$ cat src/rtl/ebus_io_responder_if.sv
// EBUS signal bundle between the EBOX (master) and a device-side responder (slave).
// Vectors are numbered [N-1:0]; EBUS bit 0 is the MSB, so EBUS bit n sits at index N-1-n.
interface ebus_io_responder_if;
    logic [6:0]  cs;
    logic [2:0]  func;
    logic        demand;
    logic [35:0] dataIn;
    logic        xfer;
    logic        driving;
    logic [35:0] data;

    modport master (
        output cs, func, demand, dataIn,
        input  xfer, driving, data
    );

    modport slave (
        input  cs, func, demand, dataIn,
        output xfer, driving, data
    );
endinterface

$ cat src/rtl/ebus_io_responder.sv
// Generic EBUS conditional-I/O responder: CONO/CONI/DATAO/DATAI handshake, one output and one
// input buffer toward the local device side, and a PI request on the programmed channel.
module ebus_io_responder #(
    parameter logic [6:0]  DEVCODE    = 7'o040,
    parameter int unsigned XFER_DELAY = 2
) (
    input  logic               clk,
    input  logic               CROBAR,
    ebus_io_responder_if.slave ebus,
    output logic [6:0]         pi_req,
    output logic [35:0]        out_data,
    output logic               out_valid,
    input  logic               out_ready,
    input  logic [35:0]        in_data,
    input  logic               in_valid,
    output logic               in_ready
);

    typedef enum logic [1:0] {StIdle, StWait, StXfer, StRelease} state_e;

    localparam logic [2:0] FnCono  = 3'd0;
    localparam logic [2:0] FnConi  = 3'd1;
    localparam logic [2:0] FnDatao = 3'd2;
    localparam logic [2:0] FnDatai = 3'd3;
    localparam logic [3:0] CntInit = 4'(XFER_DELAY - 1);

    state_e      state_q, state_d;
    logic [3:0]  cnt_q, cnt_d;
    logic [2:0]  func_q;
    logic [35:0] wdata_q, rdata_q;
    logic [2:0]  pia_q, pia_d;
    logic        done_q, done_d, busy_q, busy_d, error_q, error_d;
    logic        inten_q, inten_d, infull_q, infull_d;
    logic [35:0] obuf_q, obuf_d, ibuf_q, ibuf_d;
    logic [6:0]  pi_req_q, pi_req_d;

    logic        accept, commit, is_read, out_fire, in_fire;
    logic [35:0] coni_word;

    assign accept    = (state_q == StIdle) && ebus.demand && (ebus.cs == DEVCODE) &&
                       (ebus.func <= FnDatai);
    assign commit    = (state_q == StWait) && ebus.demand && (cnt_q == 4'd0);
    assign is_read   = (func_q == FnConi) || (func_q == FnDatai);
    assign out_fire  = busy_q & out_ready;
    assign in_fire   = in_valid & ~infull_q;
    assign coni_word = {28'b0, infull_q, inten_q, error_q, busy_q, done_q, pia_q};

    always_ff @(posedge clk) begin
        if (CROBAR) begin
            state_q <= StIdle;
            cnt_q   <= 4'd0;
        end else begin
            state_q <= state_d;
            cnt_q   <= cnt_d;
        end
    end

    always_comb begin
        state_d = state_q;
        cnt_d   = cnt_q;
        case (state_q)
            StIdle: begin
                if (accept) begin
                    state_d = StWait;
                    cnt_d   = CntInit;
                end
            end
            StWait: begin
                if (!ebus.demand)        state_d = StIdle;
                else if (cnt_q == 4'd0)  state_d = StXfer;
                else                     cnt_d   = cnt_q - 4'd1;
            end
            StXfer:    if (!ebus.demand) state_d = StRelease;
            StRelease: state_d = StIdle;
            default:   state_d = StIdle;
        endcase
    end

    always_comb begin
        ebus.xfer    = 1'b0;
        ebus.driving = 1'b0;
        case (state_q)
            StWait: ebus.driving = is_read;
            StXfer: begin
                ebus.xfer    = 1'b1;
                ebus.driving = is_read;
            end
            default: ;
        endcase
        ebus.data = ebus.driving ? rdata_q : 36'b0;
    end

    // Local-side events are applied last so a hardware set of done beats a CONO clear.
    always_comb begin
        pia_d    = pia_q;
        done_d   = done_q;
        busy_d   = busy_q;
        error_d  = error_q;
        inten_d  = inten_q;
        infull_d = infull_q;
        obuf_d   = obuf_q;
        ibuf_d   = ibuf_q;
        if (commit) begin
            case (func_q)
                FnCono: begin
                    pia_d   = wdata_q[2:0];
                    if (wdata_q[4]) done_d  = 1'b1;
                    if (wdata_q[3]) done_d  = 1'b0;
                    if (wdata_q[5]) error_d = 1'b0;
                    inten_d = wdata_q[6];
                end
                FnDatao: begin
                    if (busy_q) begin
                        error_d = 1'b1;
                    end else begin
                        obuf_d = wdata_q;
                        busy_d = 1'b1;
                    end
                end
                FnDatai: begin
                    if (!infull_q) error_d = 1'b1;
                    infull_d = 1'b0;
                end
                default: ;
            endcase
        end
        if (out_fire) begin
            busy_d = 1'b0;
            done_d = 1'b1;
        end
        if (in_fire) begin
            ibuf_d   = in_data;
            infull_d = 1'b1;
            done_d   = 1'b1;
        end
        pi_req_d = (done_q && inten_q && (pia_q != 3'd0)) ? (7'b1000000 >> (pia_q - 3'd1))
                                                           : 7'b0;
    end

    always_ff @(posedge clk) begin
        if (CROBAR) begin
            func_q   <= 3'd0;
            wdata_q  <= 36'b0;
            rdata_q  <= 36'b0;
            pia_q    <= 3'd0;
            done_q   <= 1'b0;
            busy_q   <= 1'b0;
            error_q  <= 1'b0;
            inten_q  <= 1'b0;
            infull_q <= 1'b0;
            obuf_q   <= 36'b0;
            ibuf_q   <= 36'b0;
            pi_req_q <= 7'b0;
        end else begin
            if (accept) begin
                func_q  <= ebus.func;
                wdata_q <= ebus.dataIn;
                rdata_q <= (ebus.func == FnConi) ? coni_word : ibuf_q;
            end
            pia_q    <= pia_d;
            done_q   <= done_d;
            busy_q   <= busy_d;
            error_q  <= error_d;
            inten_q  <= inten_d;
            infull_q <= infull_d;
            obuf_q   <= obuf_d;
            ibuf_q   <= ibuf_d;
            pi_req_q <= pi_req_d;
        end
    end

    assign pi_req    = pi_req_q;
    assign out_data  = obuf_q;
    assign out_valid = busy_q;
    assign in_ready  = ~infull_q;

endmodule

$ cat src/flat_wrapper.sv
// flat-port wrapper written by rule: the top's interface ports become plain ports
module ebus_io_responder_flat 
#(
    parameter logic [6:0]  DEVCODE    = 7'o040,
    parameter int unsigned XFER_DELAY = 2
)
  (clk, CROBAR, pi_req, out_data, out_valid, out_ready, in_data, in_valid, in_ready, ebus_cs, ebus_func, ebus_demand, ebus_dataIn, ebus_xfer, ebus_driving, ebus_data);
  ebus_io_responder_if ebus_i ();
  input  logic clk;
  input  logic CROBAR;
  output logic [6:0] pi_req;
  output logic [35:0] out_data;
  output logic out_valid;
  input  logic out_ready;
  input  logic [35:0] in_data;
  input  logic in_valid;
  output logic in_ready;
  input wire logic [$bits(ebus_i.cs)-1:0] ebus_cs;
  input wire logic [$bits(ebus_i.func)-1:0] ebus_func;
  input wire logic [$bits(ebus_i.demand)-1:0] ebus_demand;
  input wire logic [$bits(ebus_i.dataIn)-1:0] ebus_dataIn;
  output wire logic [$bits(ebus_i.xfer)-1:0] ebus_xfer;
  output wire logic [$bits(ebus_i.driving)-1:0] ebus_driving;
  output wire logic [$bits(ebus_i.data)-1:0] ebus_data;
  assign ebus_i.cs = ebus_cs;
  assign ebus_i.func = ebus_func;
  assign ebus_i.demand = ebus_demand;
  assign ebus_i.dataIn = ebus_dataIn;
  assign ebus_xfer = ebus_i.xfer;
  assign ebus_driving = ebus_i.driving;
  assign ebus_data = ebus_i.data;
  ebus_io_responder #(.DEVCODE(DEVCODE), .XFER_DELAY(XFER_DELAY)) u_core (.clk(clk), .CROBAR(CROBAR), .ebus(ebus_i), .pi_req(pi_req), .out_data(out_data), .out_valid(out_valid), .out_ready(out_ready), .in_data(in_data), .in_valid(in_valid), .in_ready(in_ready));
endmodule
$ cat config.mk
export PLATFORM = ihp-sg13g2
export DESIGN_NAME = ebus_io_responder_flat
export DESIGN_NICKNAME = d
export VERILOG_FILES = /design/src/rtl/ebus_io_responder_if.sv /design/src/rtl/ebus_io_responder.sv /design/src/flat_wrapper.sv
export SDC_FILE = /design/constraint.sdc
export NUM_CORES = 1
export LEC_CHECK = 0
export BUFFER_PORTS_ARGS = -buffer_cell sg13g2_buf_2
export CORE_MARGIN = 20
export CORE_UTILIZATION = 49
export DETAILED_ROUTE_END_ITERATION = 12
export MAX_ROUTING_LAYER = Metal4
export PLACE_DENSITY_LB_ADDON = 0.05
export SYNTH_ARGS = -nofsm -noshare
export SYNTH_HDL_FRONTEND = slang
export SYNTH_SLANG_ARGS = --single-unit
$ cat constraint.sdc
create_clock -name clk -period 2.1 [get_ports clk]
set_input_delay 0.21 -clock clk [delete_from_list [all_inputs] [get_ports clk]]
set_output_delay 0.21 -clock clk [all_outputs]
set_load 0.02 [all_outputs]
-- Word-level counts from Yosys, hierarchy flattened
Cells that the tools add are included.
- bits in registers: 168
- input port bits: 87
- output and inout bits: 83
- logic and storage cells: 95
- add/sub/neg operators: 2
- order comparisons: 1
- equal/unequal tests: 16
- shift operators: 1
- muxes and demuxes: 26
- bitwise operators: 5
- reduce and logical (&&, ||, !) cells: 30
- operators with widths (operator ; count):
    36-bit two-way mux ; 2
    1-bit two-way mux ; 14
    4-bit two-way mux ; 3
    3-bit nonzero test ; 4
    3-bit AND reduction ; 3
    2-bit two-way mux ; 4
    2-bit inequality test, second input constant ; 4
    2-bit case mux with 4 select lines ; 1
    4-bit case mux with 2 select lines ; 1
    7-bit by 6-bit equality test with 1-bit output, second input constant ; 1
    1-bit logical AND ; 7
    7-bit by 3-bit right shift with 7-bit output, first input constant ; 1
    3-bit by 1-bit equality test with 1-bit output, second input constant ; 2
    3-bit by 2-bit equality test with 1-bit output, second input constant ; 2
    2-bit by 1-bit inequality test with 1-bit output, second input constant ; 3
    2-bit AND reduction ; 3
    2-bit nonzero test ; 3
    2-bit OR reduction ; 3
    5-bit AND reduction ; 1
    2-bit equality test, second input constant ; 2
    4-bit logical NOT ; 1
    4-bit AND reduction ; 1
    4-bit nonzero test ; 1
    4-bit by 1-bit subtractor with 4-bit output, second input constant ; 1
    other kinds (10) ; 13

-- Longest topological paths before layout
Gate-level depths: netlist of the first run.
- word-level depth: 6
- mapped depth: 8
- depth with buffers taken out: 4

-- Worst setup path after synthesis of the first run
No wires, ideal clock.
- kind: reg-to-output
- start point: reg u_core.state_q[1]
- end point: out ebus_data[26]
- arrival time: 1025 ps
- data required time: 1890 ps
- setup slack: 865 ps
- cell stages (with the launch flop): 7
- path buffers: 2
- cells stage by stage: dfrbpq_1 nor2b_1 nor2_1 nor3_1 buf_2 buf_2 and2_1
- longest elaborated chain between the ends: 4
- elaborated cells between the ends (all ways): 5
- classes of those cells: 2 x eq/ne; 2 x mux; 1 x reduce/logical
- ends and longest elaborated chain (element ; RTL line ; RTL):
    start, declared ; ebus_io_responder.sv:27 ; state_e state_q, state_d;
    start signal, assigned ; ebus_io_responder.sv:50 ; state_q <= StIdle;
    start signal, assigned ; ebus_io_responder.sv:53 ; state_q <= state_d;
    2-bit equality test / 2-bit by 1-bit equality test with 1-bit output (equally long branches) ; ebus_io_responder.sv:82 ; case (state_q)
    2-bit OR reduction (no source line) (*) ; - ;
    1-bit two-way mux (*) ; ebus_io_responder.sv:82 ;
    net ebus_driving ; flat_wrapper.sv:23 ; output wire logic [$bits(ebus_i.driving)-1:0] ebus_driving;
    36-bit two-way mux (*) ; ebus_io_responder.sv:90 ; ebus.data = ebus.driving ? rdata_q : 36'b0;
    end, declared ; flat_wrapper.sv:24 ; output wire logic [$bits(ebus_i.data)-1:0] ebus_data;
The timed path passes the listed nets; every way through them passes the cells marked *.

-- Worst setup path in the final report of the first run
- start point: reg u_core.state_q[1]
- end point: out ebus_data[11]
- longest elaborated chain between the ends: 4
- elaborated cells between the ends (all ways): 5
- classes of those cells: 2 x eq/ne; 2 x mux; 1 x reduce/logical
- ends and longest elaborated chain (element ; RTL line):
    2-bit equality test / 2-bit by 1-bit equality test with 1-bit output (equally long branches) ; ebus_io_responder.sv:82
    2-bit OR reduction (no source line) (*) ; -
    1-bit two-way mux (*) ; ebus_io_responder.sv:82
    36-bit two-way mux (*) ; ebus_io_responder.sv:90
Every way passes the cells marked *; elsewhere a longest branch is shown, timed or not.

==> results of run 1 <==
## cell families after synthesis
family	synth area share, %
AOI/OAI and AO/OA	17.3
xor gates and xnor gates	0.0999
buffers and inverters	6.74
DFF	56.7
muxes	0.250
other	0.0500
and+or+nand+nor	18.9
## metal layers
| metal | wire length (um) | GRT usage (%) | vias up |
|---|---|---|---|
| Metal1 | - | - | 3898 |
| Metal2 | 16800 | 22.8 | 3221 |
| Metal3 | 15200 | 16.0 | 87 |
| Metal4 | 388 | 0 | 0 |
| Metal5 | 0 | - | - |
## worst max-delay path, cell delays in order (launching register included)
cell and delay [ps]:
sg13g2_dfrbpq_1 200, sg13g2_nor2b_1 190, sg13g2_nor2_1 90, sg13g2_nor3_2 180, sg13g2_buf_2 180, sg13g2_buf_1 170
sg13g2_and2_1 120, sg13g2_buf_2 100
## state kept, by name (all words and copies together), names as in the netlist, 2 cells and up
register,flops
u_core.pia_q,3
u_core.out_data,36
u_core.cnt_q,4
u_core.ibuf_q,36
u_core.func_q,3
u_core.state_q,2
u_core.wdata_q,36
u_core.pi_req,7
u_core.rdata_q,36
## power groups by stage
stage / sequential, uW / clock [uW] / combinational [uW]
after global placement: 4430 / 0 / 238
final: 4400 / 3310 / 267
after floorplan: 4430 / 0 / 135
after detailed placement: 4430 / 0 / 240
after global routing: 4400 / 3480 / 300
after CTS: 4400 / 3340 / 260
## synthesized netlist by cell type (3+ instances only)
| library cell | number |
|---|---|
| sg13g2_a21oi_1 | 164 |
| sg13g2_and2_1 | 38 |
| sg13g2_and3_1 | 5 |
| sg13g2_buf_1 | 60 |
| sg13g2_buf_2 | 25 |
| sg13g2_buf_4 | 3 |
| sg13g2_buf_8 | 7 |
| sg13g2_dfrbpq_1 | 168 |
| sg13g2_inv_1 | 20 |
| sg13g2_nand2_1 | 84 |
| sg13g2_nand2b_1 | 7 |
| sg13g2_nand3_1 | 76 |
| sg13g2_nand4_1 | 31 |
| sg13g2_nor2_1 | 19 |
| sg13g2_nor2b_1 | 9 |
| sg13g2_nor3_1 | 15 |
| sg13g2_nor4_1 | 14 |
| sg13g2_o21ai_1 | 106 |
## worst max-delay path by stage
| stage | cells past startpoint | end | from | slack (ps) |
|---|---|---|---|---|
| after floorplan | 6 | ebus_data[26] | u_core.state_q[1] | 870 |
| after global placement | 7 | ebus_data[11] | u_core.state_q[0] | 560 |
| after detailed placement | 7 | ebus_data[11] | u_core.state_q[0] | 510 |
| after CTS | 7 | ebus_data[11] | u_core.state_q[1] | 110 |
| after global routing | 7 | ebus_data[14] | u_core.state_q[0] | 130 |
| final | 7 | ebus_data[11] | u_core.state_q[1] | 290 |
## repair_timing
item,CTS,global route
endpoints found under the hold margin,17,1
endpoints found under the setup margin,0,8
setup buffers,0,0
hold buffers,17,1
gates resized for setup,0,1
## area by class of cell
type	instances	share of cell area [%]
Sequential cell	168	42.8
Multi-Input combinational cell	585	27.7
Timing Repair Buffer	319	14.6
Clock buffer	49	7.82
Tie cell	168	6.34
Inverter	20	0.566
Clock inverter	8	0.227
## per-stage QoR
stage | total power [uW] | hold slack [ps] | std cells
after global routing | 8180 | 0.658 | 1317
after global placement | 4670 | 273 | 1242
final | 7970 | 17.1 | 1317
after detailed placement | 4670 | 286 | 1242
after floorplan | 4560 | 259 | 1036
after CTS | 7990 | 0.0914 | 1316
==> results summary, run 1 <==
The number of warnings printed during yosys synthesis came out at 1. Leaving out fill and tap cells, the most frequent cells in the layout are sg13g2_buf_2 (178), sg13g2_dfrbpq_1 (168), sg13g2_tiehi (168). The detail route stage leaves a number of antenna-violating nets equal to 0.

The number of max-fanout violations in the final report is 1. The sequential share of power came out at 55.1%. The total congestion overflow after global routing came out at 0. The leading cell type in the layout, fill and taps excluded is sg13g2_buf_2. In the synthesized netlist the dominant register cell turns out to be sg13g2_dfrbpq_1. The final critical delay including setup and external delays came out at around 1800 ps. The endpoint of the worst register-to-register path is u_core.out_data[28].

Once routing completed, OpenROAD measured the worst setup slack at 288 ps. The number of well-tap cells placed came out at 0. The congestion estimate from routability-driven global placement came to 0.688. The dominant cell type by area after synthesis is sg13g2_dfrbpq_1.

The clock transition time at the flip-flop clock pins of the worst setup and hold paths is around 30 ps. The fraction of layout instances using a drive strength above 1 came out at between 10% and 20%. The placed wire-length estimate came out at 25400 um.

Timing analysis after detailed placement gives a worst setup slack of approximately 510 ps. In this run, CTS created clock tree buffers numbering 49. The end-of-flow core utilization came out at between 60% and 70%. The total number of nets in the final design is 1398. The cell area after synthesis came out at 14500 um2. The DRC violation count after routing is 0. The number of detailed-routing iterations run before antenna repair is 4.

The total internal power is 6750 uW. No sink is reached through more buffers than the 3 on the longest clock path. Measured against its own limit, the worst slew margin works out to between 80% and 90%.

The mean area per synthesized cell came out at 16.7 um2. The antenna diode count is 0. The final critical-path share of the clock period is 86.3%. The worst setup path is launched from a flip-flop. The clock insertion delay at the later pin of the skew report came out at 370 ps.

STA classifies the critical path endpoint as an output port. The routed via count divided by cell count is approximately 5.5. Synthesis handed over a netlist of 869 instances. The peak fanout along the critical path came out at 8. Of the total power, the share spent switching nets is 15.3%. By area the synthesized netlist is led by sg13g2_dfrbpq_1 (57%), sg13g2_a21oi_1 (10%), sg13g2_o21ai_1 (6.6%), sg13g2_nand3_1 (4.7%), sg13g2_nand2_1 (4.2%).

In this run the critical register-to-register path is launched from u_core.cnt_q[0]. The initial antenna violation count is 0. Measured in cells, the most critical reg-to-reg path has a length of 6.

The count of final hold-check violations is 0. Across the run, the number of max-cap violations was 0. The clock tree from TritonCTS is done.

Dividing total power by cell area gives a power density of about 410 nW/um2. The worst endpoint data arrival time came out at 1600 ps. The area enclosed by the die boundary is 45000 um2. The area used by sequential logic in the layout came out at ~8000 um2. The final-layout fill cell count came out at about 1400. The proportion of power drawn by combinational gates came out at 3.3%.

The total via count after detailed routing came out at 7206. The total wire length after detailed routing is 32400 um. The flow ran to the end, but the final reports show violations. The terminating pin of the worst hold path is u_core.ibuf_q[19]. The effective utilization at floorplan is 50.8%. The total global-route track usage came out at 13.2%. The area of combinational cells with multiple inputs is 5320 um2. Entering global routing, the biggest net connects 17 pins. The first global-routing pass estimated 49900 um of wire. The switching component of the power is between 1000 and 1500 uW. The worst-margin pin slew came out at 402 ps. Counting every sink on the clock net gives ~170.

The worst hold path depth came out at 3. The chip width is 212 um. STA puts the critical path data required time at 1890 ps. The total of flip-flops plus latches after synthesis came out at around 170. The min-delay analysis places its worst path in the category input port to flip-flop. Between clock sinks in the finished design, the worst skew comes to about 6.3 ps. IR analysis of the VDD net gives a maximum drop of ~0.023 V. The CTS H-tree depth is 5. The row count came out at 44. The number of top-level pins is between 150 and 200. The checks that failed: fanout limit. The relative contribution of the clock network to total power is 41.5%.

Measured along the y axis, the die boundary spans ~210 um. The instance area at placement came out at 17400 um2. The setup TNS is 0 ps. The worst hold path begins at in_data[19]. By startpoint and endpoint, the worst setup path is classified as flip-flop to output port. The register-to-register path setup slack is between 500 and 600 ps. Based on the critical path, the design can be clocked at up to 552 MHz. The area inside the core boundary is 28600 um2. The post-layout instance area came out at 19200 um2. From synthesis to final layout, the design area changed by 32.3%. The area fraction of the dominant cell type after synthesis is 56.7%. The max-slew violation count came out at 0. Setup repair after global routing left no endpoint under its margin. The tree is rooted in a sg13g2_buf_8. The fraction of the yosys area taken by sequential cells is between 50% and 60%. The detailed router finished its first iteration with 306 violations. The port buffer count is 169. The average wire length per cell after detail routing came out at 24.6 um. For this design the static power due to leakage is 0.697 uW. The number of global-route vias before repair is 7682. The number of setup violations in the final report came out at 0. The netlist uses 30 different library cells.
No activity file was read; power rests on OpenSTA's default activity.
==> run 2, diff against run 1 <==
Settings changed: PLACE_DENSITY set to 0.85, PLACE_DENSITY_LB_ADDON 0.05 to unset.
==> results summary, run 2 (same netlist as run 1, synthesis figures left out) <==
The weighted congestion reported at the end of routability-driven placement is between 0.6 and 0.7. The end-of-flow core utilization came out at around two thirds. The max-slew violation count was 0. The final-layout fill cell count is ~1300.

In this run the deepest clock path goes through 3 buffers. The pin count of the biggest net entering global routing is 17. The worst endpoint data arrival time is roughly 1700 ps. The worst slew margin relative to its limit is 82.2%. The number of detailed-routing iterations run before antenna repair is 5. The layout-stage area growth over the synthesis result came out at 31.6%. The CTS H-tree depth is 5. For this configuration, the core starts out at a cell density of between 50 and 60%. The setup TNS is 0 ps. The leading cell type in the layout, fill and taps excluded is sg13g2_buf_2.

The relative contribution of the clock network to total power came out at 41.5%. The port buffer count came out at around 170. The total leakage power is 0.722 uW. The maximum ir drop on the vdd rail came out at 0.00774 V.

The placed wire-length estimate is 25600 um. The clock tree root driver cell is sg13g2_buf_8. The final critical delay including setup and external delays came out at 1870 ps. The worst hold path depth came out at 3. The first element of the critical path is u_core.state_q[0]. The number of sinks driven by the clock tree is 168. Dividing the detail-routed wire length by the instance count gives 25.4 um. The chip height came out at 212 um.

The total via count after detailed routing is 7423. In this run the worst path has a maximum fanout of 8. The checks that failed: fanout limit. For the pin with the worst max-slew slack, the measured transition is 446 ps. The initial antenna violation count came out at 0. The clock transition time at the flip-flop clock pins of the worst setup and hold paths came out at 30 ps. The number of global-route vias before repair is 7689. The smallest setup slack after layout came out at ~230 ps. The area used by sequential logic in the layout came out at roughly 8000 um2. The row count came out at 44. The total number of nets in the final design is about 1400. Dividing the detail-routed via count by the number of cells gives approximately 5.7. Leaving out fill and tap cells, the most frequent cells in the layout are sg13g2_buf_2 (177), sg13g2_dfrbpq_1 (168), sg13g2_tiehi (168).

The total wire length after detailed routing is around 33000 um. The count of final hold-check violations is 0. The setup path with the least slack is of type flip-flop to output port. Dividing the final minimum period by the clock period gives 89.3%.

The worst hold path begins at in_data[4]. Setup repair after global routing left no endpoint under its margin. The tool flagged a number of max-cap violations equal to 0.

Global routing used 13.5% of the available tracks. The clock tree from TritonCTS is done. Cell internal power was estimated by the tool at 6750 uW. The run finished, with violations left. The DRC violation count after routing is 0.

The number of setup violations in the final report came out at 0. The die covers 45000 um2. Timing analysis after detailed placement gives a worst setup slack of 501 ps. The number of well-tap cells placed came out at 0. Cells with a size suffix above 1 make up 17.7% of the layout.

The worst clock skew on the final layout came out at 7.53 ps. The proportion of power drawn by combinational gates came out at 3.3%. The depth of the worst register-to-register path came out at 6. The first routing iteration left 391 violations.

STA classifies the critical path endpoint as an output port. In this run the critical register-to-register path is launched from u_core.cnt_q[0]. The number of top-level pins is 170.

The number of routed nets with antenna violations came out at 0. The first global-routing pass estimated 51300 um of wire. The antenna diode count is 0. The switching component of the power is 1230 uW. The number of max-fanout violations in the final report was 1. The total congestion overflow after global routing came out at 0. At the worst endpoint, the required time is 1890 ps. The path class of the tightest hold or removal check is input port to flip-flop. Timing would allow up to 533 MHz. The switching part of the total came out at 15.4%.

The area inside the core boundary is 28600 um2. STA classifies the critical path startpoint as a flip-flop. The number of clock buffers added by TritonCTS is between 40 and 50. The chip width came out at 212 um.

The clock reaches the later pin of the worst-skew pair after roughly 370 ps. The sequential share of power is a little under three fifths. The multi-input combinational cells in the finished layout cover a total of between 5000 and 6000 um2. The tightest hold path in the finished design has a slack of 22.2 ps.

Dividing total power by cell area gives a power density of 417 nW/um2.
==> run 2: cell count changes in the layout (fill, tap and decap cells not counted), sizes merged <==
cell,change
buf,-14
dlygate4sd3,-1
==> run 2: repair_timing <==
| item | CTS | global route |
|---|---|---|
| setup buffers | 0 | 0 |
| hold buffers | 11 | 6 |
| endpoints found under the hold margin | 11 | 6 |
| resized for setup | 0 | 1 |
| endpoints found under the setup margin | 0 | 8 |
==> run 2: path summary, 6_finish.rpt <==
path,to,slack (ps)
worst max-delay path,ebus_data[11],230
worst min-delay path,u_core.ibuf_q[4],20
worst max register to register,u_core.out_data[21],500
worst min register to register,u_core.ibuf_q[35],300
==> run 2: stage by stage <==
step	power (uW)	instances	cell area [um2]
after global routing	8180	1302	19100
after floorplan	4560	1036	15700
final	7980	1302	19100
after CTS	7980	1296	19000
after detailed placement	4670	1228	17300
after global placement	4660	1228	17300
==> run 2: final cells by class <==
class | instances | area share, %
tie | 168 | 6.38
clock buffer | 49 | 7.87
sequential | 168 | 43.1
clock inverter | 8 | 0.228
inverter | 20 | 0.570
multi-input combinational | 585 | 27.8
timing repair buffer | 304 | 14.1
==> run 2: power by group through the flow <==
| stage | sequential, uW | clock [uW] | combinational, uW |
|---|---|---|---|
| 4_1_cts | 4400 | 3340 | 248 |
| 6_report | 4400 | 3310 | 266 |
| 3_5_place_dp | 4430 | 0 | 234 |
| 3_3_place_gp | 4430 | 0 | 228 |
| 5_1_grt | 4400 | 3490 | 296 |
| 2_1_floorplan | 4430 | 0 | 135 |
==> run 2: critical path: stages, from the launching register on <==
cell             delay (ps)
sg13g2_dfrbpq_1         200
sg13g2_nor2b_1          200
sg13g2_nor2_1           100
sg13g2_nor3_2           160
sg13g2_buf_1            200
sg13g2_buf_1            200
sg13g2_and2_1           130
sg13g2_buf_2            100
==> run 2: routing by layer <==
| metal | global-route usage, % | vias to the layer above | wire length (um) |
|---|---|---|---|
| Metal5 | - | - | 0 |
| Metal4 | 0.0592 | 0 | 901 |
| Metal3 | 14.8 | 186 | 14000 |
| Metal2 | 25.3 | 3371 | 18100 |
| Metal1 | - | 3866 | - |
==> run 3, diff against run 2 <==
Settings changed: PLACE_DENSITY 0.85 to unset, PLACE_DENSITY_LB_ADDON set to 0.08.
==> results summary, run 3 (same netlist as run 1, synthesis figures left out) <==
The total chip power is between 7000 and 8000 uW. The total overflow left after global routing is 0. After detailed routing, the total wire length is 32700 um. The number of max-fanout violations in the final report came out at 1. The chip height came out at about 210 um. The flow ran to the end, but the final reports show violations. The max-slew violation count is 0.

The port buffer count is 169. STA classifies the critical path startpoint as a flip-flop. The weighted congestion reported at the end of routability-driven placement came out at 0.680.

The setup TNS is 0 ps. The maximum ir drop on the vdd rail came out at 0.0208 V. Once detail routing completed, the nets flagged for antenna violations numbered 0. The count of final hold-check violations came out at 0. The pin count of the biggest net entering global routing is 17. The initial antenna violation count came out at 0.

Data on the critical path arrives at its endpoint at 1570 ps. In this run the deepest clock path goes through 3 buffers. Setup repair after global routing left no endpoint under its margin. The total global-route track usage is a little over an eighth. The tree built by TritonCTS fans out to around 170 sinks. CTS placed an instance of sg13g2_buf_8 at the clock tree root.

The H-tree was split into 5 levels. The chip width is 212 um. The row count came out at 44.

The final-layout fill cell count is 1426. Of the cells placed in the final design, the portion with a size suffix greater than 1 is 17.3%. The first-pass GRT wire length came out at 50700 um. The placed wire-length estimate is around 26000 um.

The final hold slack is 15.4 ps. The routed via count divided by cell count is 5.46. The number of setup violations in the final report came out at 0. Derived from the worst setup path, the maximum achievable clock frequency is 560 MHz.

The worst hold path belongs to the class input port to flip-flop. In this run, the number of DRC markers left after iteration 0 of detailed routing was 296. Leaving out fill and tap cells, the most frequent cells in the layout are sg13g2_buf_2 (174), sg13g2_dfrbpq_1 (168), sg13g2_tiehi (168). At the later pin of the worst-skew pair, clock insertion delay measures 370 ps. TritonCTS built the clock tree. The required time of the critical path came out at 1890 ps. The DRC violation count after routing came out at 0. The total via count after detailed routing is 7223. The critical path is of the flip-flop to output port type.

The number of well-tap cells placed is 0. The number of clock buffers inserted by TritonCTS is between 40 and 50. The area inside the core boundary is roughly 29000 um2. The number of antenna diodes in the final layout is 0. STA classifies the critical path endpoint as an output port. The total number of nets in the final design is between 1000 and 1500. The power per standard cell area is between 400 and 500 nW/um2. Headroom to the max-slew limit came out at 82.9%. At the pin with the least slew margin, the transition time is 428 ps. The effective utilization at floorplan came out at 50.8%. The average wire length per cell after detail routing came out at roughly 25 um. The worst clock skew on the final layout came out at 6.82 ps. The final critical delay including setup and external delays came out at 1780 ps. The number of top-level pins came out at 170. From synthesis to final layout, the design area changed by 33.7%.

The number of detailed-routing iterations run before antenna repair is 4. The final reports fail on fanout limit. Leaving out fill and tap cells, the most frequent cell in the layout is sg13g2_buf_2. Summing all placed instances gives a cell area of 17400 um2.

The area enclosed by the die boundary came out at about 45000 um2. After routing the design area is ~19000 um2. The number of global-route vias before repair came out at about 7700. The number of max-cap violations is 0.

Of the available clock period, the critical path in the final layout requires between 80% and 90%. Along the worst path, the maximum fanout reaches 8. The total leakage power is about 0.68 uW. Clock-pin slew was measured on the worst setup and hold paths at about 30 ps.
run 3: cell count changes in the layout (fill, tap and decap cells not counted):
cell                  before  now
sg13g2_buf_2             177  174
sg13g2_dlygate4sd3_1      17   31
sg13g2_buf_8              33   35
sg13g2_buf_1             109  117
run 3: area by class of cell:
type                    count  area [um2]  area share (%)
flip-flops and latches    168        8230            42.4
repair buffers            325        3000            15.4
clock inverters             8        43.5           0.224
tie cells                 168        1220            6.28
inverters                  20         109           0.561
clock buffers              49        1500            7.75
multi-input cells         585        5320            27.4
run 3: report_power, final:
part	switching, uW	internal [uW]
Clock	1050	2270
Combinational	170	112
Sequential	14.1	4380
run 3: worst max-delay path, cell delays in order, from the launching register on:
cell and delay [ps]:
sg13g2_dfrbpq_1 200, sg13g2_nor2b_1 180, sg13g2_nor2_1 80, sg13g2_nor3_2 240
sg13g2_buf_8 160, sg13g2_buf_1 140, sg13g2_and2_1 120, sg13g2_buf_2 100
run 3: repair_timing:
| item | CTS | global route |
|---|---|---|
| hold buffers | 25 | 6 |
| endpoints found under the setup margin | 0 | 23 |
| gates resized for setup | 0 | 1 |
| hold endpoints to repair | 25 | 6 |
| setup buffers | 0 | 0 |
run 3: metrics by stage:
stage	worst slack [ps]	util [%]	cells
3_5_place_dp	463	60.7	1235
6_report	316	67.9	1323
2_1_floorplan	865	-	1036
3_3_place_gp	537	60.7	1235
5_1_grt	149	67.9	1323
4_1_cts	57.1	67.6	1317
run 3: worst paths after layout:
| check | depth (start not counted) | endpoint | startpoint | slack, ps |
|---|---|---|---|---|
| max reg2reg | 6 | u_core.out_data[15] | u_core.cnt_q[0] | 580 |
| min | 3 | u_core.ibuf_q[22] | in_data[22] | 20 |
| min reg2reg | 2 | u_core.cnt_q[3] | u_core.cnt_q[3] | 290 |
| max | 7 | ebus_data[33] | u_core.state_q[0] | 320 |
run 3: metal layers:
metal	part of all wire [%]	routed length (um)	up-vias	global-route usage (%)
Metal1	-	-	3914	-
Metal2	51	16800	3183	23.7
Metal3	46	15000	126	15.9
Metal4	2.6	845	0	0.158
Metal5	0	0	-	-
